### src/rtl/keypad_pkg.sv
// Shared definitions for the keypad emulator: FSM state encoding,
// key_code field layout and small helpers used by the top level.
package keypad_pkg;

  localparam int KEY_ROW_W   = 2;
  localparam int KEY_COL_W   = 2;
  localparam int KEY_CODE_W  = KEY_ROW_W + KEY_COL_W;
  localparam int KEY_ROW_LSB = KEY_COL_W;
  localparam int KEY_COL_LSB = 0;
  localparam int LINE_CNT    = 1 << KEY_ROW_W;

  typedef enum logic [1:0] {
    ST_IDLE  = 2'd0,
    ST_PRESS = 2'd1,
    ST_GAP   = 2'd2
  } state_e;

  // Width of a counter that must reach max(hold, gap) without wrapping.
  function automatic int cnt_width(input int hold, input int gap);
    int mx;
    mx = (hold > gap) ? hold : gap;
    return $clog2(mx + 1);
  endfunction

  // Closed-switch model: the captured row returns the captured column strobe.
  function automatic logic [LINE_CNT-1:0] row_drive(
    input logic [KEY_ROW_W-1:0] row,
    input logic [KEY_COL_W-1:0] col,
    input logic [LINE_CNT-1:0]  cols
  );
    logic [LINE_CNT-1:0] r;
    r      = '0;
    r[row] = cols[col];
    return r;
  endfunction

endpackage

### src/rtl/keypad_hold_timer.sv
// Phase timer for the keypad emulator: cleared by load, counts up once per
// cycle, saturates at all-ones instead of wrapping, and flags the last cycle
// of the current phase on tc.
module keypad_hold_timer #(
  parameter int W = 4
) (
  input  logic         clk,
  input  logic         rst,
  input  logic         load,
  input  logic [W-1:0] last_value,
  output logic [W-1:0] count,
  output logic         tc
);

  // Count cycles since the last load; hold at all-ones so it never wraps.
  always_ff @(posedge clk) begin
    if (!rst) begin
      count <= '0;
    end else if (load) begin
      count <= '0;
    end else if (count != {W{1'b1}}) begin
      count <= count + 1'b1;
    end
  end

  assign tc = (count == last_value);

endmodule

### src/rtl/keypad_emulator.sv
// Keypad emulator: accepts a key code, then closes the emulated switch
// (row returns follow the matching column strobe) for HOLD_CYCLES cycles,
// releases it for GAP_CYCLES cycles, pulses done and goes idle again.
// Optional build macro KEYPAD_BOUNCE_EN adds contact bounce at the start
// of each press (rows forced low on odd counter values inside the window).
//
// Handshake: a request transfers on a cycle where key_valid && key_ready.
// key_ready is high only in IDLE outside reset; a requester that sees
// key_ready low keeps key_valid and key_code stable until it transfers.
module keypad_emulator
  import keypad_pkg::*;
#(
  parameter int HOLD_CYCLES   = 1024,
  parameter int GAP_CYCLES    = 256,
  parameter int BOUNCE_CYCLES = 16
) (
  input  logic                  clk,
  input  logic                  rst,
  input  logic                  key_valid,
  input  logic [KEY_CODE_W-1:0] key_code,
  output logic                  key_ready,
  input  logic [LINE_CNT-1:0]   cols,
  output logic [LINE_CNT-1:0]   rows,
  output logic                  busy,
  output logic                  done,
  output logic [1:0]            fsm_state,
  output logic [cnt_width(HOLD_CYCLES, GAP_CYCLES)-1:0] timer_count
);

  localparam int CNT_W = cnt_width(HOLD_CYCLES, GAP_CYCLES);
  localparam logic [CNT_W-1:0] HOLD_LAST = CNT_W'(HOLD_CYCLES - 1);
  localparam logic [CNT_W-1:0] GAP_LAST  = CNT_W'(GAP_CYCLES - 1);

  localparam logic [1:0] IDLE  = ST_IDLE;
  localparam logic [1:0] PRESS = ST_PRESS;
  localparam logic [1:0] GAP   = ST_GAP;

  if (HOLD_CYCLES < 1 || GAP_CYCLES < 1 || BOUNCE_CYCLES < 1) begin : g_bad_cfg
    $error("keypad_emulator: HOLD_CYCLES, GAP_CYCLES and BOUNCE_CYCLES must be >= 1");
  end

  logic [1:0]            state;
  logic [1:0]            state_next;
  logic [KEY_CODE_W-1:0] cap_code;
  logic [CNT_W-1:0]      count;
  logic                  tc;
  logic                  load;
  logic [CNT_W-1:0]      last_value;
  logic                  handshake;
  logic [LINE_CNT-1:0]   press_rows;

  assign key_ready = (state == IDLE) && rst;
  assign handshake = key_valid && key_ready;
  assign busy      = (state != IDLE);
  assign done      = (state == GAP) && tc && rst;
  assign fsm_state = state;

  // Next-state decision: each phase ends on the timer's terminal count.
  always_comb begin
    state_next = state;
    case (state)
      IDLE:    if (handshake) state_next = PRESS;
      PRESS:   if (tc)        state_next = GAP;
      GAP:     if (tc)        state_next = IDLE;
      default:                state_next = IDLE;
    endcase
  end

  // State register.
  always_ff @(posedge clk) begin
    if (!rst) begin
      state <= IDLE;
    end else begin
      state <= state_next;
    end
  end

  // Capture the requested key on the handshake only.
  always_ff @(posedge clk) begin
    if (!rst) begin
      cap_code <= '0;
    end else if (handshake) begin
      cap_code <= key_code;
    end
  end

  // Timer restarts on every state entry and is held clear while idle.
  assign load       = (state == IDLE) || (state_next != state);
  assign last_value = (state == GAP) ? GAP_LAST : HOLD_LAST;

  keypad_hold_timer #(
    .W (CNT_W)
  ) u_timer (
    .clk        (clk),
    .rst        (rst),
    .load       (load),
    .last_value (last_value),
    .count      (count),
    .tc         (tc)
  );

  assign timer_count = count;

`ifdef KEYPAD_BOUNCE_EN
  localparam int BOUNCE_LEN = (BOUNCE_CYCLES < HOLD_CYCLES) ? BOUNCE_CYCLES : HOLD_CYCLES;
  logic bounce_open;
  assign bounce_open = (int'(count) < BOUNCE_LEN) && count[0];
  assign press_rows  = bounce_open ? '0 :
                       row_drive(cap_code[KEY_ROW_LSB +: KEY_ROW_W],
                                 cap_code[KEY_COL_LSB +: KEY_COL_W], cols);
`else
  assign press_rows  = row_drive(cap_code[KEY_ROW_LSB +: KEY_ROW_W],
                                 cap_code[KEY_COL_LSB +: KEY_COL_W], cols);
`endif

  // Registered row returns: follow the switch while pressed, else released.
  always_ff @(posedge clk) begin
    if (!rst) begin
      rows <= '0;
    end else if (state == PRESS) begin
      rows <= press_rows;
    end else begin
      rows <= '0;
    end
  end

endmodule

### config.mk
export PLATFORM = ihp-sg13g2
export DESIGN_NAME = keypad_emulator
export DESIGN_NICKNAME = d
export VERILOG_FILES = /design/src/rtl/keypad_pkg.sv /design/src/rtl/keypad_hold_timer.sv /design/src/rtl/keypad_emulator.sv
export SDC_FILE = /design/constraint.sdc
export NUM_CORES = 1
export LEC_CHECK = 0
export BUFFER_PORTS_ARGS = -buffer_cell sg13g2_buf_2
export CAP_MARGIN = 20
export CORE_MARGIN = 20
export CORE_UTILIZATION = 30
export DETAILED_ROUTE_END_ITERATION = 10
export PLACE_DENSITY = 0.61
export SYNTH_ARGS = -nofsm -noshare
export SYNTH_HDL_FRONTEND = slang
export SYNTH_SLANG_ARGS = --single-unit
### constraint.sdc
create_clock -name clk -period 3.08 [get_ports clk]
set_input_delay 0.308 -clock clk [delete_from_list [all_inputs] [get_ports clk]]
set_output_delay 0.308 -clock clk [all_outputs]
set_load 0.02 [all_outputs]
### ihp-sg13g2_excerpts/config.mk
# Some lines of ihp-sg13g2/config.mk
# A value set with ?= is a default, which the design's own settings replace.
export DONT_USE_CELLS += \
sg13g2_lgcp_1 \
sg13g2_sighold \
sg13g2_slgcp_1 \
sg13g2_dfrbp_2
export IO_PLACER_V ?= Metal2
export IO_PLACER_H ?= Metal3
export MIN_ROUTING_LAYER    ?= Metal2
export MAX_ROUTING_LAYER    ?= Metal5
### ihp-sg13g2_excerpts/tech.lef
# Some lines of ihp-sg13g2/lef/sg13g2_tech.lef
LAYER Metal2
  TYPE ROUTING ;
  DIRECTION VERTICAL ;
  PITCH 0.48 ;
  WIDTH 0.20 ;
END Metal2
LAYER Metal3
  TYPE ROUTING ;
  DIRECTION HORIZONTAL ;
  PITCH 0.42 ;
  WIDTH 0.20 ;
END Metal3
LAYER Metal4
  TYPE ROUTING ;
  DIRECTION VERTICAL ;
  PITCH 0.48 ;
  WIDTH 0.20 ;
END Metal4
LAYER Metal5
  TYPE ROUTING ;
  DIRECTION HORIZONTAL ;
  PITCH 0.42 ;
  WIDTH 0.20 ;
END Metal5
# Some lines of ihp-sg13g2/lef/sg13g2_stdcell.lef
SITE CoreSite
  CLASS CORE ;
  SIZE 0.48 BY 3.78 ;
END CoreSite
### ihp-sg13g2_excerpts/setRC.tcl
# Some lines of ihp-sg13g2/setRC.tcl
# kohm/um and pF/um, for estimates until the routed wires are extracted.
set_layer_rc -layer Metal2 -resistance 2.53519E-03 -capacitance 1.69121E-04
set_layer_rc -layer Metal3 -resistance 1.54329E-03 -capacitance 1.82832E-04
set_layer_rc -layer Metal4 -resistance 6.31424E-04 -capacitance 1.66454E-04
set_layer_rc -layer Metal5 -resistance 6.84051E-04 -capacitance 8.57431E-05
set_wire_rc -signal -resistance 2.07259E-03 -capacitance 1.73072E-04
set_wire_rc -clock -resistance 2.48603E-03 -capacitance 1.44812E-04
### ihp-sg13g2_excerpts/cells.lib
/* An excerpt, not the whole library; the values are those that the flow read. It holds, for a
   selection of cell families, the type with the most total area after synthesis of the first run.
   Some cells of the worst setup path after layout of the first run are included. Some of that
   path's arcs have their delay table, with only the index points near the path's slews and loads.
   Everything else is left out. */
/* ihp-sg13g2/lib/sg13g2_stdcell_typ_1p20V_25C.lib */
library (sg13g2_stdcell_typ_1p20V_25C) {
  delay_model : table_lookup;
  capacitive_load_unit (1,pf);
  leakage_power_unit : "1pW";
  time_unit : "1ns";
  voltage_unit : "1V";
  input_threshold_pct_fall : 50;
  input_threshold_pct_rise : 50;
  nom_temperature : 25;
  nom_voltage : 1.2;
  output_threshold_pct_fall : 50;
  output_threshold_pct_rise : 50;
  slew_lower_threshold_pct_fall : 20;
  slew_lower_threshold_pct_rise : 20;
  slew_upper_threshold_pct_fall : 80;
  slew_upper_threshold_pct_rise : 80;
  operating_conditions (sg13g2_stdcell_typ_1p20V_25C) {
    process : 1;
    temperature : 25;
    voltage : 1.2;
  }
  lu_table_template (TIMING_DELAY_7x7ds1) {
    variable_1 : input_net_transition;
    variable_2 : total_output_net_capacitance;
  }
  cell (sg13g2_a21oi_1) {
    area : 9.072;
    cell_leakage_power : 114.477;
    pin (Y) {
      direction : "output";
      function : "!((A1*A2)+B1)";
    }
    pin (A1) {
      direction : "input";
      capacitance : 0.00301392;
    }
    pin (A2) {
      direction : "input";
      capacitance : 0.00304949;
    }
    pin (B1) {
      direction : "input";
      capacitance : 0.00287829;
    }
  }
  cell (sg13g2_and4_1) {
    area : 14.5152;
    pin (X) {
      direction : "output";
      function : "(A*B*C*D)";
      timing () {
        related_pin : "B";
        timing_sense : positive_unate;
        timing_type : combinational;
        cell_rise (TIMING_DELAY_7x7ds1) {
          index_1 ("0.0966, 0.174, 0.3294, 0.6408");
          index_2 ("0.001, 0.0234, 0.039");
          values ( \
            "0.157046, 0.240545, 0.285983", \
            "0.18056, 0.26552, 0.311143", \
            "0.217087, 0.304998, 0.350972", \
            "0.270831, 0.3647, 0.411112" \
          );
        }
      }
    }
    pin (A) {
      direction : "input";
      capacitance : 0.00236977;
    }
    pin (B) {
      direction : "input";
      capacitance : 0.00249579;
    }
    pin (C) {
      direction : "input";
      capacitance : 0.00249119;
    }
    pin (D) {
      direction : "input";
      capacitance : 0.00249915;
    }
  }
  cell (sg13g2_buf_2) {
    area : 9.072;
    pin (X) {
      direction : "output";
      function : "A";
      timing () {
        related_pin : "A";
        timing_sense : positive_unate;
        timing_type : combinational;
        cell_rise (TIMING_DELAY_7x7ds1) {
          index_1 ("0.0186, 0.0966");
          index_2 ("0.001, 0.0468, 0.078");
          values ( \
            "0.0560683, 0.126202, 0.169967", \
            "0.0935084, 0.164723, 0.20844" \
          );
        }
      }
    }
    pin (A) {
      direction : "input";
      capacitance : 0.00261926;
    }
  }
  cell (sg13g2_dfrbpq_1) {
    area : 48.9888;
    cell_leakage_power : 510.516;
    pin (Q) {
      direction : "output";
      function : "IQ";
      timing () {
        related_pin : "CLK";
        timing_sense : non_unate;
        timing_type : rising_edge;
        cell_rise (TIMING_DELAY_7x7ds1) {
          index_1 ("0.0186, 0.0966");
          index_2 ("0.0234, 0.039");
          values ( \
            "0.221556, 0.264872", \
            "0.259702, 0.303134" \
          );
        }
      }
    }
    pin (CLK) {
      direction : "input";
      capacitance : 0.00276968;
    }
    pin (D) {
      direction : "input";
      capacitance : 0.00141962;
    }
    pin (RESET_B) {
      direction : "input";
      capacitance : 0.00508666;
    }
    ff (IQ,IQN) {
      clear : "RESET_B'";
      clocked_on : "CLK";
      next_state : "D";
    }
  }
  cell (sg13g2_mux2_1) {
    area : 18.144;
    cell_leakage_power : 246.339;
    pin (X) {
      direction : "output";
      function : "(!S*A0)+(S*A1)";
    }
    pin (A0) {
      direction : "input";
      capacitance : 0.00278055;
    }
    pin (A1) {
      direction : "input";
      capacitance : 0.00288461;
    }
    pin (S) {
      direction : "input";
      capacitance : 0.00505031;
    }
  }
  cell (sg13g2_nand4_1) {
    area : 10.8864;
    pin (Y) {
      direction : "output";
      function : "!(A*B*C*D)";
      timing () {
        related_pin : "B";
        timing_sense : negative_unate;
        timing_type : combinational;
        cell_fall (TIMING_DELAY_7x7ds1) {
          index_1 ("0.0966, 0.174");
          index_2 ("0.001, 0.0234, 0.039");
          values ( \
            "0.0971045, 0.281225, 0.404159", \
            "0.115536, 0.311595, 0.435433" \
          );
        }
      }
    }
    pin (A) {
      direction : "input";
      capacitance : 0.00287103;
    }
    pin (B) {
      direction : "input";
      capacitance : 0.00301034;
    }
    pin (C) {
      direction : "input";
      capacitance : 0.00302907;
    }
    pin (D) {
      direction : "input";
      capacitance : 0.00299934;
    }
  }
  cell (sg13g2_nor3_2) {
    area : 16.3296;
    cell_leakage_power : 185.71;
    pin (Y) {
      direction : "output";
      function : "!(A+B+C)";
    }
    pin (A) {
      direction : "input";
      capacitance : 0.00575969;
    }
    pin (B) {
      direction : "input";
      capacitance : 0.0057518;
    }
    pin (C) {
      direction : "input";
      capacitance : 0.00557185;
    }
  }
  cell (sg13g2_nor4_2) {
    area : 21.7728;
    pin (Y) {
      direction : "output";
      function : "!(A+B+C+D)";
      timing () {
        related_pin : "D";
        timing_sense : negative_unate;
        timing_type : combinational;
        cell_rise (TIMING_DELAY_7x7ds1) {
          index_1 ("0.174, 0.3294");
          index_2 ("0.001, 0.0468, 0.078");
          values ( \
            "0.10441, 0.392836, 0.578081", \
            "0.129409, 0.45039, 0.636735" \
          );
        }
      }
    }
    pin (A) {
      direction : "input";
      capacitance : 0.00575888;
    }
    pin (B) {
      direction : "input";
      capacitance : 0.00571716;
    }
    pin (C) {
      direction : "input";
      capacitance : 0.00567206;
    }
    pin (D) {
      direction : "input";
      capacitance : 0.00553397;
    }
  }
}
The excerpt's cells in the synthesized netlist of the first run:

Instances and area
* dfrbpq_1: number 21, area of all instances 1028.8 um^2
* a21oi_1: number 11, area of all instances 99.8 um^2
* nor3_2: number 6, area of all instances 98.0 um^2
* mux2_1: number 5, area of all instances 90.7 um^2
* and4_1: number 4, area of all instances 58.1 um^2
* nor4_2: number 1, area of all instances 21.8 um^2
* nand4_1: number 1, area of all instances 10.9 um^2
* other types (21): number 59, area of all instances 566.1 um^2
* all cells: number 108, area of all instances 1974.0 um^2

Worst setup path after layout of the first run, arc by arc:

With extracted wires. A load is pins plus wire; the timer also models wire resistance, so a delay can differ from the table's value at that load.

* path type: flip-flop to output port
* clock arrival at the launching flip-flop: 0.1866 ns

Arcs
* dfrbpq_1: arc CLK -> Q, edge in and out rise -> rise, wire delay to the input 0.0000 ns, input slew 0.0440 ns, load 0.0272 pF, cell delay 0.2442 ns
* nand4_1: arc B -> Y, edge in and out rise -> fall, wire delay to the input 0.0003 ns, input slew 0.1159 ns, load 0.0180 pF, cell delay 0.2440 ns
* nor4_2: arc D -> Y, edge in and out fall -> rise, wire delay to the input 0.0002 ns, input slew 0.2312 ns, load 0.0211 pF, cell delay 0.2455 ns
* and4_1: arc B -> X, edge in and out rise -> rise, wire delay to the input 0.0003 ns, input slew 0.2458 ns, load 0.0031 pF, cell delay 0.2054 ns
* buf_2: arc A -> X, edge in and out rise -> rise, wire delay to the input 0.0000 ns, input slew 0.0428 ns, load 0.0237 pF, cell delay 0.1024 ns

* data arrival time: 1.2293 ns
* data required time: 2.7720 ns
* slack: 1.5427 ns

==> results of run 1 <==
==> report_power, final <==
| part | total [mW] | internal (mW) | switching, mW |
|---|---|---|---|
| logic | 0.0279 | 0.0134 | 0.0145 |
| registers | 0.380 | 0.376 | 0.00406 |
| clock network | 0.123 | 0.0627 | 0.0605 |
| total | 0.531 | 0.452 | 0.0791 |
==> metal layers <==
layer	up-vias	part of all wire	track usage
Metal1	489	-	-
Metal5	-	0	0
Metal4	0	0.0026	0
Metal3	4	0.43	0.0561
Metal2	412	0.56	0.0977
==> per-stage QoR <==
stage	hold WS (ps)	power (mW)	cells	setup WS [ps]
6_report	292	0.531	166	1540
4_1_cts	295	0.537	166	1520
3_3_place_gp	281	0.412	158	1780
5_1_grt	305	0.550	166	1420
3_5_place_dp	284	0.412	158	1730
2_1_floorplan	258	0.402	128	1850
==> sequential cells by signal, indices dropped and copies added, names as in the netlist <==
name	cells
cap_code	4
fsm_state	2
rows	4
u_timer.count	11
==> path summary, 6_finish.rpt <==
path	from	endpoint	slack (ps)
hold reg to reg	cap_code[3]	rows[0]	290
setup reg to reg	u_timer.count[1]	u_timer.count[7]	1740
setup / recovery	u_timer.count[1]	done	1540
hold / removal	cap_code[3]	rows[0]	290
==> final cells by class <==
class	count	area, um2	share of cell area
Sequential cell	21	1030	0.418
Clock inverter	3	16.3	0.00663
Inverter	4	21.8	0.00884
Clock buffer	5	72.6	0.0295
Timing Repair Buffer	32	287	0.116
Multi-Input combinational cell	80	885	0.359
Tie cell	21	152	0.0619
==> worst max-delay path: cells and delay by family, from the launching register on <==
kind | cells | cell delay [ps]
and+or+nand+nor | 3 | 700
DFF | 1 | 240
buffers and inverters | 1 | 100
==> logic make-up after synthesis <==
kind of cell / Yosys count
simple gates: 56
flops: 21
compound gates: 17
mux: 6
buf+inv: 6
xor+xnor: 1
other cells: 1
==> placed cells by master (no fill, tap or decap), types with 4 or more instances in the layout <==
master     n
buf_2     30
dfrbpq_1  21
tiehi     21
a21oi_1   11
and2_1     9
nor2b_1    8
nand2_1    8
nor2_1     7
inv_1      7
nor3_2     6
mux2_1     5
buf_4      5
and4_1     4
==> summary.txt, run 1 <==
status - finished clean
Peak Freq - 650 MHz
Num CTS Buffers - 5
I/O pin total - 31
Finished Core Util - 0.404
Initial Util - 0.324
setup TNS - 0 ps
Final Hold Vio Count - 0
root buf cell - buf_4
Metal2 WL - 2130 um
Skew-Pair Late Insertion Delay - 190 ps
CTS clock-pin slew for the worst setup and hold paths - 40 ps
Avg Synthesized Cell Area - 18.3 um2
Routed WL - 3780 um
die width - 121 um
CTS tree - done
post-synthesis mux area share - 0.0653
Synth warnings - 1
drt wl/cell - 22.8 um
FP Rows - 20
post-synth cell types - 28
routability cong. - 0.490
complex-gate fraction of the synthesized area - 0.0845
Max IR drop VDD - 958 uV
ANT nets after route - 0
Initial DRT Pass Iterations - 4
CTS Hold Buffers Added - 0
Clock Tree Buf Depth - 2
power density cells - 216 nW/um2
xor and xnor area share after synthesis - 0.00735
largest net degree at the start of global routing - 9
Netlist Area Pre-Place - 1970 um2
largest family of logic cells by synthesized area - simple AND/OR/NAND/NOR gates
minimum clock period - 1540 ps
DRT iter0 DRCs - 39
simple-gate share of the synthesized area - 0.291
DP HPWL - 3050 um
Design Area, Final - 2460 um2
Tightest Pin Transition - 276 ps
sequential share of the synthesized area - 0.521
H-tree Lvls - 2
via count - 905
Setup Viol. Count Final - 0
Metal4 wire len - 10 um
core area - 6100 um2
Primary FF master, synth - dfrbpq_1
total gr overflow - 0
Critical Path End Type - output pin
unrepaired setup endpoints after global routing - no
CP max stage delay - 250 ps
setup bufs post-CTS - 0
Slew HR - 0.890
Final Max Slew Viols - 0
DRC errors left - 0
CP Cell Sequence - nand4_1 > nor4_2 > and4_1 > buf_2
Setup CP Type - reg -> out
max-cap violation count - 0
cell taking the most area after synthesis - dfrbpq_1
Synth top cells by count - 21 x dfrbpq_1, 11 x a21oi_1, 9 x and2_1
Tapcells - 0
Port Buf Inserts - 30
layout cell share with drive strength beyond 1 - 0.271
hold crit path type - reg -> reg
Cells after Synth - 108
Syn-to-layout area delta - 24.8%
Placement Cell Area - 2380 um2
post-cts resize count - 0
Seq cells post-synth - 21
Die Ht - 121 um
WP data required - 2770 ps
CP Launch Type - flip-flop
Synth area leaders - dfrbpq_1 52%, a21oi_1 5.1%, nor3_2 5.0%, mux2_1 4.6%, and2_1 4.1%
CP Data Arrival Time - 1230 ps
CTS Sinks - 21
most common cell in the synthesized netlist - dfrbpq_1
Tcrit/Tclk final - 0.499
crit path max fanout - 7
first-pass GRT wire length - 6000 um
max-fanout violation count - 0
gr usage total - 0.0372
R2R depth - 5
Hold Path Depth - 1
Metal3 routed WL - 1640 um
initial antenna violation count - 0
DIE AREA - 14,700 um2
share of the synthesized area in the top cell type - 0.521
diodes inserted - 0
vias in the first global route - 949
via density per instance - 5.45
nets - 176
Worst Clk Skew - 3.35 ps
Slowest-stage cell, CP - nor4_2
LEAKAGE - 234 nW
filler cell count - 396
(Power assumes the default switching activity.)
==> run 2, diff against run 1 <==
ABC_AREA = 1   (was unset)
PLACE_DENSITY = 0.64   (was 0.61)
clock period = 1.28 ns   (was 3.08 ns; I/O delays follow)
==> run 2 against run 1 <==
Net effect:
- final area is 1.5% lower
- sequential share of layout area is 0.85 points higher
- critical path depth is 3 higher
- non-clock buffer count is 13 higher
- flip-flop and latch count stayed put
- hold slack worse by 170 ps
- synthesized cell count stayed put
- clock-buffer cell count stayed put
- combinational power grew to 2.9 times the previous value
- synthesized area is 7.7% lower
- via count is 3.1% lower
- clock power is 150% higher
- critical endpoint unchanged
- largest cell class unchanged
==> summary.txt, run 2 <==
nets - 189
core area - 5580 um2
drt wl/cell - 19.7 um
Syn-to-layout area delta - 33.3%
CP Cell Sequence - nand3_1 > nor2_2 > nand2_2 > nor2_2 > nand2_2 > nor3_2 > buf_2
most common cell in the synthesized netlist - dfrbpq_1
Final Hold Vio Count - 0
gr usage total - 0.0377
Finished Core Util - 0.435
Port Buf Inserts - 30
status - finished clean
max-cap violation count - 0
Worst Clk Skew - 1.99 ps
complex-gate fraction of the synthesized area - 0.133
most frequent cells in the layout - 31 x buf_2, 21 x tiehi, 18 x dfrbpq_1
root buf cell - buf_4
Tapcells - 0
Placement Cell Area - 2240 um2
Largest regs - u_timer.count (11), cap_code (4), rows (4)
Num CTS Buffers - 5
Die Ht - 118 um
DIE AREA - 13,900 um2
Metal3 routed WL - 1150 um
sequential share of the synthesized area - 0.565
Tcrit/Tclk final - 0.955
Skew-Pair Late Insertion Delay - 190 ps
Routed WL - 3530 um
Cells after Synth - 108
post-synth cell types - 18
layout cell share with drive strength beyond 1 - 0.285
Peak Freq - 818 MHz
Tightest Pin Transition - 222 ps
CTS clock-pin slew for the worst setup and hold paths - 40 ps
first-pass GRT wire length - 5560 um
Max IR drop VDD - 6030 uV
max-fanout violation count - 0
Clock Tree Buf Depth - 2
H-tree Lvls - 2
Place WS - 81.0 ps
Final WS setup - 57.4 ps
total power - 1.30 mW
Synth area leaders - dfrbpq_1 56%, a21oi_1 6.5%, nand2_1 6.0%, xnor2_1 4.8%, o21ai_1 4.5%
CP Data Arrival Time - 1090 ps
Setup CP Type - reg -> out
most flop-heavy register - u_timer.count
minimum clock period - 1220 ps
CP max stage delay - 210 ps
routability cong. - 0.467
Final Max Slew Viols - 0
CTS tree - done
WP data required - 1150 ps
diodes inserted - 0
Initial Util - 0.326
DP HPWL - 2720 um
LEAKAGE - 205 nW
hold crit path type - in -> reg
via density per instance - 4.90
Critical Path End Type - output pin
power density cells - 536 nW/um2
total gr overflow - 0
Synth warnings - 1
Avg Synthesized Cell Area - 16.9 um2
Slowest-stage cell, CP - dfrbpq_2
crit path max fanout - 4
Design Area, Final - 2430 um2
simple-gate share of the synthesized area - 0.171
Largest register FFs - 11
CP Launch Type - flip-flop
DRC errors left - 0
die width - 118 um
DRT iter0 DRCs - 45
initial antenna violation count - 0
share of the synthesized area in the top cell type - 0.565
Hold Slack - 118 ps
largest delay contributor family on the critical path - simple AND/OR/NAND/NOR gates
cell taking the most area after synthesis - dfrbpq_1
via count - 877
Slew HR - 0.911
Worst Path Buf+Inv - 1
largest net degree at the start of global routing - 9
I/O pin total - 31
Metal4 wire len - 84 um
Seq cells post-synth - 21
Metal2 WL - 2300 um
Synth top cells by count - 21 x dfrbpq_1, 15 x nand2_1, 14 x inv_1
Netlist Area Pre-Place - 1820 um2
Setup Viol. Count Final - 0
xor and xnor area share after synthesis - 0.0637
largest family of logic cells by synthesized area - simple AND/OR/NAND/NOR gates
ANT nets after route - 0
vias in the first global route - 873
post-synthesis mux area share - 0
Initial DRT Pass Iterations - 4
CTS Sinks - 21
FP Rows - 19
Primary FF master, synth - dfrbpq_1
most common cell after layout, fill and taps aside - buf_2
==> run 2: cell types whose count changed in the layout (fill, tap and decap cells not counted), sizes merged, moves of 5 or more <==
cell	change
nor2b	-7
inv	+10
nand2	+10
and2	-9
xnor2	+5
o21ai	+6
mux2	-5
buf	+13
==> run 2: worst paths after layout <==
check	startpoint	end	slack, ps	depth (start not counted)
worst max-delay path	u_timer.count[1]	done	60	7
worst min-delay path	key_code[1]	cap_code[1]	120	3
worst max register to register	u_timer.count[1]	u_timer.count[4]	120	8
worst min register to register	cap_code[3]	rows[1]	280	1
==> run 2: final cells by class <==
class / count / area, um2
Sequential cell: 21 / 1030
Tie cell: 21 / 152
Clock buffer: 5 / 72.6
Timing Repair Buffer: 45 / 390
Inverter: 14 / 76.2
Fill cell: 354 / 3160
Clock inverter: 3 / 16.3
Multi-Input combinational cell: 70 / 686
==> run 2: metrics by stage <==
step / instances / setup TNS, ps
finish: 179 / 0
global placement: 160 / 0
floorplan: 128 / 0
global route: 179 / -0.799
CTS: 176 / -16.2
detailed placement: 160 / 0
==> run 2: per-layer routing <==
| layer | part of all wire | track usage | vias up |
|---|---|---|---|
| Metal2 | 0.65 | 0.118 | 369 |
| Metal3 | 0.32 | 0.0429 | 16 |
| Metal1 | - | - | 492 |
| Metal4 | 0.024 | 0 | 0 |
| Metal5 | 0 | 0 | - |
==> run 2: timing repair <==
action / 4_1_cts / 5_1_grt
endpoints found under the setup margin: 1 / 2
cloned: 0 / 0
pin swaps: 2 / 3
gates resized for setup: 2 / 4
setup buffers: 8 / 5
hold buffers: 0 / 0
==> run 2: cell families after synthesis <==
logic type,after synthesis
XOR/XNOR,8
other,1
buffers and inverters,16
AO/OA/AOI/OAI,25
flip-flops,21
AND/OR/NAND/NOR,37
==> run 2: worst register-to-register path, delay by kind of cell, from the launching register on <==
family / cells / stage delay, ps
DFF: 1 / 210
buffers and inverters: 2 / 230
AOI/OAI and AO/OA: 1 / 70
and+or+nand+nor: 5 / 530
==> run 2: report_power, final <==
group	switching [mW]	internal (mW)	total, mW
combinational	0.0522	0.0292	0.0815
sequential	0.00809	0.908	0.916
clock	0.152	0.151	0.304
total	0.213	1.09	1.30
==> run 3, diff against run 2 <==
==> constraint.sdc (replaced) <==
create_clock -name clk -period 1.28 [get_ports clk]
set_input_delay 0.32 -clock clk [delete_from_list [all_inputs] [get_ports clk]]
set_output_delay 0.32 -clock clk [all_outputs]
set_load 0.02 [all_outputs]
==> run 3 against run 2 <==
Net effect:
- the run now ends with negative setup slack unresolved
- setup slack worse by 95 ps
- combinational power up 2%
- flip-flop and latch count unchanged
- non-clock buffer count up 11
- clock power down 2%
- global-route usage up 0.066 points
- register-to-register slack worse by 70 ps
- clock skew about the same
- core utilization up 1.7 points
- largest power group unchanged
==> summary.txt, run 3 (synthesis gave the netlist of run 2 again) <==
Worst R2R Start - u_timer.count[2]
Metal2 WL - 2270 um
largest net degree at the start of global routing - 9
unrepaired setup endpoints after global routing - yes
Max IR drop VDD - 2380 uV
ANT nets after route - 0
area of the multi-input gates - 695 um2
H-tree Lvls - 2
Die Ht - 118 um
Metal4 wire len - 32 um
drt wl/cell - 18.1 um
Initial DRT Pass Iterations - 4
DRT iter0 DRCs - 22
WP data required - 960 ps
hold crit path type - reg -> reg
Skew-Pair Late Insertion Delay - 190 ps
routability cong. - 0.474
total gr overflow - 0
Largest regs - u_timer.count (11), cap_code (4), rows (4)
Setup Viol. Count Final - 1
CP Launch Type - flip-flop
FP Rows - 19
Num CTS Buffers - 5
most common cell after layout, fill and taps aside - buf_2
Setup CP Type - reg -> out
Syn-to-layout area delta - 38.5%
Final WS setup - -37.9 ps
Routed WL - 3450 um
diodes inserted - 0
via count - 859
Slowest-stage cell, CP - dfrbpq_2
initial antenna violation count - 0
CTS Hold Buffers Added - 0
worst hold start - cap_code[3]
Tightest Pin Transition - 182 ps
Slew HR - 0.927
CP Cell Sequence - nand3_1 > nor2_2 > nand2_2 > nor2_2 > nand2_2 > nor3_2 > buf_2
Place WS - 68.4 ps
first-pass GRT wire length - 5570 um
CP max stage delay - 190 ps
max-cap violation count - 0
Critical Path End Type - output pin
Final Max Slew Viols - 0
most frequent cells in the layout - 33 x buf_2, 22 x buf_1, 21 x tiehi
core area - 5580 um2
CTS tree - done
crit path max fanout - 2
vias in the first global route - 921
violations in the final reports - negative setup slack
Tapcells - 0
max-fanout violation count - 0
Worst Setup SP - u_timer.count[2]
root buf cell - buf_4
DP HPWL - 2650 um
Worst Clk Skew - 1.64 ps
Final Hold Vio Count - 0
via density per instance - 4.52
Metal3 routed WL - 1150 um
LEAKAGE - 199 nW
Clock Tree Buf Depth - 2
gr usage total - 0.0383
Largest register FFs - 11
Tcrit/Tclk final - 1.03
layout cell share with drive strength beyond 1 - 0.295
CTS Sinks - 21
DRC errors left - 0
nets - 200
power density cells - 514 nW/um2
CTS clock-pin slew for the worst setup and hold paths - 40 ps
Initial Util - 0.326
status - finished, violations left
I/O pin total - 31
Reg area - 1040 um2
filler cell count - 361
post-route insts no fill - 190
CP Data Arrival Time - 1000 ps
DIE AREA - 13,900 um2
Hold Slack - 269 ps
Port Buf Inserts - 30
die width - 118 um
Inst Count DP - 164
most flop-heavy register - u_timer.count
minimum clock period - 1320 ps
Peak Freq - 759 MHz
[run 3: worst paths after layout]
check	end	slack, ps	cells after the start
max	done	-40	7
min	rows[1]	270	1
max reg2reg	u_timer.count[7]	50	12
min reg2reg	rows[1]	270	1
[run 3: report_power, final]
part	switching, mW	internal (mW)	total [mW]
clock network	0.148	0.151	0.299
logic	0.0520	0.0309	0.0830
registers	0.00690	0.909	0.916
[run 3: layout make-up]
class / instances / share of cell area
flip-flops and latches: 21 / 0.411
multi-input cells: 70 / 0.275
repair buffers: 56 / 0.188
tie cells: 21 / 0.0604
inverters: 14 / 0.0302
clock buffers: 5 / 0.0288
clock inverters: 3 / 0.00647
[run 3: through the flow]
step           TNS, ps   util  power [mW]  area [um2]
2_1_floorplan        0      -       0.975        1970
3_5_place_dp         0  0.406        1.00        2270
5_1_grt           -168  0.452        1.35        2520
3_3_place_gp         0  0.406        1.00        2270
4_1_cts          -38.3  0.447        1.31        2490
6_report         -37.9  0.452        1.30        2520
[run 3: metal layers]
metal   vias to the layer above  GRT usage  share of wire
Metal1                      511          -              -
Metal3                        9     0.0467           0.33
Metal4                        0          0         0.0093
Metal5                        -          0              0
Metal2                      339      0.116           0.66
[run 3: critical path: cells and delay by family (launching register included)]
family        cells  cell delay (ps)
flops             1              190
simple gates      6              500
buf+inv           1              120
[run 3: timing repair]
item	in CTS	in global routing
endpoints found under the setup margin	1	11
setup buffers	18	5
pin swaps	4	5
gates cloned	0	0
gates resized for setup	5	8
endpoints found under the hold margin	0	0
